==> src/rtl/iterative_alu.sv <==
// iterative_alu: clocked ALU; shift and mask ops advance one bit position per clock.
// Define ALU_ROTATE_EN to make ROL (8) and ROR (9) legal; otherwise they decode as illegal.
module iterative_alu #(
  parameter  int W   = 8,
  parameter  int OPS = 4,
  localparam int SHW = $clog2(W)
) (
  input  logic           Clk,
  input  logic           Reset_n,
  input  logic           Start,
  input  logic [W-1:0]   InputA,
  input  logic [W-1:0]   InputB,
  input  logic [4:0]     Immediate,
  input  logic [OPS-1:0] OP,
  input  logic           SC_in,
  output logic           Busy,
  output logic           Done,
  output logic [W-1:0]   Out,
  output logic           Carry,
  output logic           Err,
  output logic           Zero,
  output logic           Parity,
  output logic           Odd
);

  localparam logic [OPS-1:0] OP_ADD = OPS'(0);
  localparam logic [OPS-1:0] OP_LSL = OPS'(1);
  localparam logic [OPS-1:0] OP_LSR = OPS'(2);
  localparam logic [OPS-1:0] OP_XOR = OPS'(3);
  localparam logic [OPS-1:0] OP_SNE = OPS'(4);
  localparam logic [OPS-1:0] OP_SEQ = OPS'(5);
  localparam logic [OPS-1:0] OP_MSK = OPS'(6);
  localparam logic [OPS-1:0] OP_ADC = OPS'(7);
`ifdef ALU_ROTATE_EN
  localparam logic [OPS-1:0] OP_ROL = OPS'(8);
  localparam logic [OPS-1:0] OP_ROR = OPS'(9);
`endif

  typedef enum logic [1:0] {
    S_IDLE,
    S_RUN,
    S_DONE
  } state_e;

  state_e         state_q, state_d;
  logic [OPS-1:0] op_q,    op_d;
  logic [W-1:0]   work_q,  work_d;
  logic [W-1:0]   b_q,     b_d;
  logic [4:0]     imm_q,   imm_d;
  logic           sc_q,    sc_d;
  logic [SHW-1:0] cnt_q,   cnt_d;
  logic           shout_q, shout_d;
  logic [W-1:0]   out_q,   out_d;
  logic           carry_q, carry_d;
  logic           err_q,   err_d;
  logic           busy_q,  busy_d;
  logic           done_q,  done_d;

  logic [W-1:0]   imm_ext;
  logic [W:0]     sum;

  // Number of single-bit steps an opcode needs before it can commit.
  function automatic logic [SHW-1:0] shift_amount(input logic [OPS-1:0] op,
                                                  input logic [4:0]     imm,
                                                  input logic [W-1:0]   b);
    shift_amount = '0;
    case (op)
      OP_LSL, OP_LSR: shift_amount = imm[SHW-1:0];
`ifdef ALU_ROTATE_EN
      OP_ROL, OP_ROR: shift_amount = imm[SHW-1:0];
`endif
      OP_MSK:         shift_amount = b[SHW-1:0];
      default:        shift_amount = '0;
    endcase
  endfunction

  assign imm_ext = {{(W-5){1'b0}}, imm_q};
  assign sum     = (op_q == OP_ADC) ? ({1'b0, work_q} + {1'b0, b_q} + {{W{1'b0}}, sc_q})
                                    : ({1'b0, work_q} + {1'b0, imm_ext});

  always_comb begin
    // NOTE: every variable gets a default first so no path leaves it unassigned (no latches).
    state_d = state_q;
    op_d    = op_q;
    work_d  = work_q;
    b_d     = b_q;
    imm_d   = imm_q;
    sc_d    = sc_q;
    cnt_d   = cnt_q;
    shout_d = shout_q;
    out_d   = out_q;
    carry_d = carry_q;
    err_d   = err_q;

    case (state_q)
      S_IDLE, S_DONE: begin
        if (Start) begin
          op_d    = OP;
          // MSK walks a single one up from bit 0 rather than shifting operand A.
          work_d  = (OP == OP_MSK) ? W'(1) : InputA;
          b_d     = InputB;
          imm_d   = Immediate;
          sc_d    = SC_in;
          cnt_d   = shift_amount(OP, Immediate, InputB);
          shout_d = 1'b0;
          state_d = S_RUN;
        end else begin
          state_d = S_IDLE;
        end
      end

      S_RUN: begin
        if (cnt_q != '0) begin
          cnt_d = cnt_q - SHW'(1);
          case (op_q)
            OP_LSL, OP_MSK: begin
              shout_d = work_q[W-1];
              work_d  = {work_q[W-2:0], 1'b0};
            end
            OP_LSR: begin
              shout_d = work_q[0];
              work_d  = {1'b0, work_q[W-1:1]};
            end
`ifdef ALU_ROTATE_EN
            OP_ROL: begin
              shout_d = work_q[W-1];
              work_d  = {work_q[W-2:0], work_q[W-1]};
            end
            OP_ROR: begin
              shout_d = work_q[0];
              work_d  = {work_q[0], work_q[W-1:1]};
            end
`endif
            default: begin
              shout_d = shout_q;
              work_d  = work_q;
            end
          endcase
        end else begin
          out_d   = '0;
          carry_d = 1'b0;
          err_d   = 1'b0;
          case (op_q)
            OP_ADD, OP_ADC: {carry_d, out_d} = sum;
            OP_XOR:         out_d = work_q ^ b_q;
            OP_SNE:         out_d = (work_q != imm_ext) ? W'(1) : '0;
            OP_SEQ:         out_d = (work_q == imm_ext) ? W'(1) : '0;
            OP_LSL, OP_LSR: begin
              out_d   = work_q;
              carry_d = shout_q;
            end
`ifdef ALU_ROTATE_EN
            OP_ROL, OP_ROR: begin
              out_d   = work_q;
              carry_d = shout_q;
            end
`endif
            OP_MSK:         out_d = work_q;
            default:        err_d = 1'b1;
          endcase
          state_d = S_DONE;
        end
      end

      default: state_d = S_IDLE;
    endcase

    busy_d = (state_d == S_RUN);
    done_d = (state_d == S_DONE);
  end

  // NOTE: sequential state uses non-blocking assignments so all flops update together.
  always_ff @(posedge Clk or negedge Reset_n) begin
    if (!Reset_n) begin
      state_q <= S_IDLE;
      op_q    <= '0;
      work_q  <= '0;
      b_q     <= '0;
      imm_q   <= '0;
      sc_q    <= 1'b0;
      cnt_q   <= '0;
      shout_q <= 1'b0;
      out_q   <= '0;
      carry_q <= 1'b0;
      err_q   <= 1'b0;
      busy_q  <= 1'b0;
      done_q  <= 1'b0;
    end else begin
      state_q <= state_d;
      op_q    <= op_d;
      work_q  <= work_d;
      b_q     <= b_d;
      imm_q   <= imm_d;
      sc_q    <= sc_d;
      cnt_q   <= cnt_d;
      shout_q <= shout_d;
      out_q   <= out_d;
      carry_q <= carry_d;
      err_q   <= err_d;
      busy_q  <= busy_d;
      done_q  <= done_d;
    end
  end

  assign Busy   = busy_q;
  assign Done   = done_q;
  assign Out    = out_q;
  assign Carry  = carry_q;
  assign Err    = err_q;
  assign Zero   = ~|out_q;
  assign Parity = ^out_q;
  assign Odd    = out_q[0];

endmodule

==> config.mk <==
export PLATFORM = ihp-sg13g2
export DESIGN_NAME = iterative_alu
export DESIGN_NICKNAME = d
export VERILOG_FILES = /design/src/rtl/iterative_alu.sv
export SDC_FILE = /design/constraint.sdc
export NUM_CORES = 1
export LEC_CHECK = 0
export ABC_AREA = 1
export CORE_AREA = 25 25 121 143
export CTS_CLUSTER_SIZE = 4
export DETAILED_ROUTE_END_ITERATION = 12
export DIE_AREA = 0 0 146 168
export DONT_BUFFER_PORTS = 1
export PLACE_DENSITY = 0.67
export SETUP_SLACK_MARGIN = 0.1
export SLEW_MARGIN = 25
export SYNTH_ARGS = -nofsm -noshare
export SYNTH_HDL_FRONTEND = slang
export SYNTH_SLANG_ARGS = --single-unit
==> constraint.sdc <==
create_clock -name Clk -period 1.65 [get_ports Clk]
set_input_delay 0.0825 -clock Clk [delete_from_list [all_inputs] [get_ports Clk]]
set_output_delay 0.0825 -clock Clk [all_outputs]
set_load 0.01 [all_outputs]
# After elaboration in Yosys (flattened, before gate mapping)
# Index checks and enable logic that the tools add are counted.
[word_totals] ff_bits=44 word_cells=78 input_bits=29 out_inout_bits=15
[op_classes] n_bitwise=2 eq_ne=19 mux=22 n_reduce_logical=18 n_addsub=4
[ops] op="one-hot mux 8 bit (5 select lines)" count=1
[ops] op="one-hot mux 8 bit (2 select lines)" count=2
[ops] op="two-way mux 8 bit" count=3
[ops] op="equality test 4 x 3 -> 1 bit, second input constant" count=5
[ops] op="OR reduction 8 bit" count=2
[ops] op="equality test 4 x 2 -> 1 bit, second input constant" count=3
[ops] op="one-hot mux 3 bit (2 select lines)" count=2
[ops] op="OR reduction 2 bit" count=5
[ops] op="adder 8 x 5 -> 9 bit" count=1
[ops] op="adder 8 x 8 -> 9 bit" count=1
[ops] op="adder 9 x 1 -> 9 bit" count=1
[ops] op="two-way mux 9 bit" count=1
[ops] op="equality test 4 x 1 -> 1 bit, second input constant" count=2
[ops] op="equality test 8 x 5 -> 1 bit" count=1
[ops] op="!= test 8 x 5 -> 1 bit" count=1
[ops] op="XOR reduction 8 bit" count=1
[ops] op="XOR 8 bit" count=1
[ops] op="two-way mux 1 bit" count=6
[ops] op="two-way mux 3 bit" count=2
[ops] op="one-hot mux 1 bit (2 select lines)" count=3
[ops] op="equality test 2 x 1 -> 1 bit, second input constant" count=2
[ops] op="equality test 2 bit, second input constant" count=2
[ops] op="zero test 4 bit" count=1
[ops] op="!= test 2 bit, second input constant" count=2
[ops] op="13 further kinds" count=14

# Depth between registers and ports, before layout
[logic_depth] depth_word=5 ltp_mapped=15 mapped_depth_nobuf=15

# Worst setup path before layout
# Ideal clock, no wire load.
[synth_path] path_kind="reg2reg" start="register work_q[1]" end="register out_q[7] (netlist: Out[7])" setup_slack_ps=345 stages_incl_launch_ff=14 setup_ps=122 required_time_ps=1528 arrival_time_ps=1183 path_buffers=0 period_less_slack_ps=1305 cell_sequence="dfrbpq_1 > xor2_1 > nand2_2 > nand3_1 > nand3_1 > nand3_1 > nand3_1 > nand2_2 > nand2_2 > nand2_2 > nand3_1 > nand2_1 > nand2_2 > a21oi_2"
[synth_between] elab_chain_cells=4 elab_cells_between_ends=5 cone_classes="3 x add/sub; 2 x mux"
[synth_rtl] element="from (decl)" line_no="47" text="logic [W-1:0] work_q, work_d;"
[synth_rtl] element="from (signal assigned)" line_no="191" text="work_q <= work_d;"
[synth_rtl] element="adder 8 x 8 -> 9 bit" line_no="78" text="assign sum = (op_q == OP_ADC) ? ({1'b0, work_q} + {1'b0, b_q} + {{W{1'b0}}, sc_q})"
[synth_rtl] element="adder 9 x 1 -> 9 bit" line_no="78"
[synth_rtl] element="two-way mux 9 bit (*)" line_no="78"
[synth_rtl] element="one-hot mux 8 bit (5 select lines) (*)" line_no="143" text="case (op_q)"
[synth_rtl] element="to (signal assigned)" line_no="197" text="out_q <= out_d;"
[synth_rtl] element="to (decl)" line_no="53" text="logic [W-1:0] out_q, out_d;"
# Every way passes the cells marked *; elsewhere a longest branch is shown, timed or not.
# A chain may end at the register's enable or synchronous reset.

# Worst setup path after layout
[layout_path] start="register work_q[0]" end="register out_q[7] (netlist: Out[7])"
# The elaborated chain is that of the path after synthesis.

==> run summary <==
reg2reg start - work_q[0]
Rows - 30
post-layout min period - 1480 ps
worst path cell trace - nor2_2 > o21ai_1 > nand2_2 > nand3_1 > nand3_1 > nand3_1 > nand3_1 > nand2_2 > nand2_2 > nand2_2 > nand3_1 > nand2_1 > nand2_2 > a21oi_2
maximum clock frequency - 674 MHz
Worst-Margin Slew - 323 ps
H-tree Lvls - 3
Die Wd - 146 um
critical path type - flop to flop
DR DRC count - 0
die footprint - 24500 um^2
worst-skew pair later-pin latency - 230 ps
setup tns final - 0 ps
peak supply drop - 0.00716 V
Syn Nets - 373
Num CTS Buffers - 9
Setup crit end kind - flop
worst hold path type - primary input to flop
most frequent cells in the layout - nand2_1, inv_1, dfrbpq_1, buf_1, o21ai_1
critical-path maximum fanout - 6
clock skew - 5.45 ps
vias per cell - 6.32
grt total ovfl - 0
share of post-route cells with drive strength above 1 - 0.0713
setup slack after layout - 166 ps
crit path DAT - 1600 ps
sequential-to-total area share from yosys stat - 0.426
Final Cycle Share - 0.900
crit path launch - work_q[0]
reg2reg path depth - 14
Clk Tree Root Cell - buf_4
Worst setup SP type - flop
outcome - finished, final reports clean
RSZ-0062 raised after global routing - no
pwr/cell area - 925 nW/um^2
Starting Density - 0.446
TritonCTS clock tree - done
crit path buf inv count - 0
total power draw - 5110 uW
initial antenna violation count - 0
total clock sinks - 42
Taps Inserted - 0
critical path depth in cells - 14
HPWL Detailed - 7740 um
final wirelength - 10900 um
Vias - 2572
Core Box Area - 10800 um^2
Hold WS - 37.1 ps
post-layout util - 0.510
DRT iter0 DRCs - 147
largest net degree at the start of global routing - 43
Crit-path slowest cell - dfrbpq_2
clock buffer depth - 2
Setup crit end - Out[7]
Crit path max-delay family - simple AND/OR/NAND/NOR gates
post-layout net count - 432
gpl congestion - 0.501
IO buf count - 0
CP Data Required Time - 1760 ps
GRT Total Usage - 0.0594
r2r setup slk - 170 ps
Chip Height - 168 um
Final Hold Fails - 0
most common cell after layout, fill and taps aside - nand2_1
syn_area_per_cell - 14.0 um^2
Ys Warns - 1
Top FF cell, synth - dfrbpq_1
Setup WS pre-CTS - 148 ps
Max-slew headroom - 0.871
leakage power figure - 0.353 uW
Max Slew Vio Count - 0
final setup fails - 0
vias in the first global route - 2449
area added between synthesis and finish - 14.4%
Antenna Nets Post-Route - 0
Antenna diodes - 0
Worst-path clk slew - 50 ps
#FFs+latches synth - 42
worst reg2reg endpoint - Out[7]
Netlist cell types - 26
max-fanout violation count - 0
first-pass GRT wire length - 16200 um
synthesized cell area - 4830 um^2
Ports - 44
max incr delay on CP - 230 ps
per-cell routed wire length - 26.9 um
drt pass-1 iters - 4
Syn Inst Count - 344
max_cap viols - 0
## routing by layer
layer | global-route usage | up-vias | share of wire | wire length [um]
Metal5 | 0 | - | 0.0014 | 15
Metal4 | 0.000931 | 2 | 0.048 | 529
Metal3 | 0.0867 | 86 | 0.41 | 4530
Metal2 | 0.158 | 1175 | 0.54 | 5870
Metal1 | - | 1309 | - | -
## layout make-up
type | count | area, um^2
Inverter | 43 | 238
Timing Repair Buffer | 57 | 586
Clock inverter | 6 | 32.7
Multi-Input combinational cell | 250 | 2470
Fill cell | 665 | 5310
Sequential cell | 42 | 2060
Clock buffer | 9 | 131
## report_power, final
part           total [uW]  switching (uW)  internal, uW
Sequential           2420             354          2070
Clock                 448             237           211
Combinational        2240            1290           946
Total                5110            1880          3220
## Yosys cell counts, types with 3 or more instances
master	count	area [um^2]
and3_1	3	38.1
a21o_1	5	63.5
o21ai_1	31	281
nand3_1	20	181
nand2b_1	4	36.3
mux2_1	13	236
nor2_1	28	203
a21oi_2	3	43.5
nor2_2	3	32.7
buf_1	9	65.3
xnor2_1	11	160
nor4_1	4	43.5
a22oi_1	12	130
nor2b_1	4	36.3
nor3_1	4	36.3
a221oi_1	4	58.1
inv_1	41	223
nand2_1	53	385
dfrbpq_1	42	2060
a21oi_1	29	263
nand2_2	8	87.1
xor2_1	7	102
## logic make-up after synthesis
group,share of synthesized area
and+or+nand+nor,0.234
xor gates and xnor gates,0.0541
DFF,0.426
buffers and inverters,0.0628
AOI/OAI and AO/OA,0.174
muxes,0.0489
## sequential cells by signal (all words and copies together), names as in the netlist
| register | cells |
|---|---|
| Out | 8 |
| b_q | 8 |
| work_q | 8 |
| imm_q | 5 |
| op_q | 4 |
| cnt_q | 3 |
| Busy | 1 |
| Carry | 1 |
| Done | 1 |
| Err | 1 |
| sc_q | 1 |
| shout_q | 1 |
## worst min-delay path by stage
stage	from	endpoint	slack, ps	cells past startpoint
finish	InputA[5]	work_q[5]	40	4
global route	InputA[6]	work_q[6]	20	4
CTS	InputA[5]	work_q[5]	20	4
detailed placement	InputB[6]	b_q[6]	200	2
global placement	SC_in	sc_q	200	2
floorplan	Reset_n	Busy	180	0
## metrics by stage
stage / area, um^2 / instances
6_report: 5520 / 407
4_1_cts: 5360 / 386
2_1_floorplan: 4830 / 344
3_3_place_gp: 4890 / 352
5_1_grt: 5520 / 407
3_5_place_dp: 4890 / 352
## timing repair
item,CTS,global route
setup endpoints to repair,0,4
hold buffers,19,0
setup buffers,0,15
endpoints found under the hold margin,60,0
resized for setup,0,3
## worst min-delay path, stage by stage
cell and delay, ps:
nand3_1 30, nand2_1 50, nand2_1 40, o21ai_1 40
(Power assumes the default switching activity.)
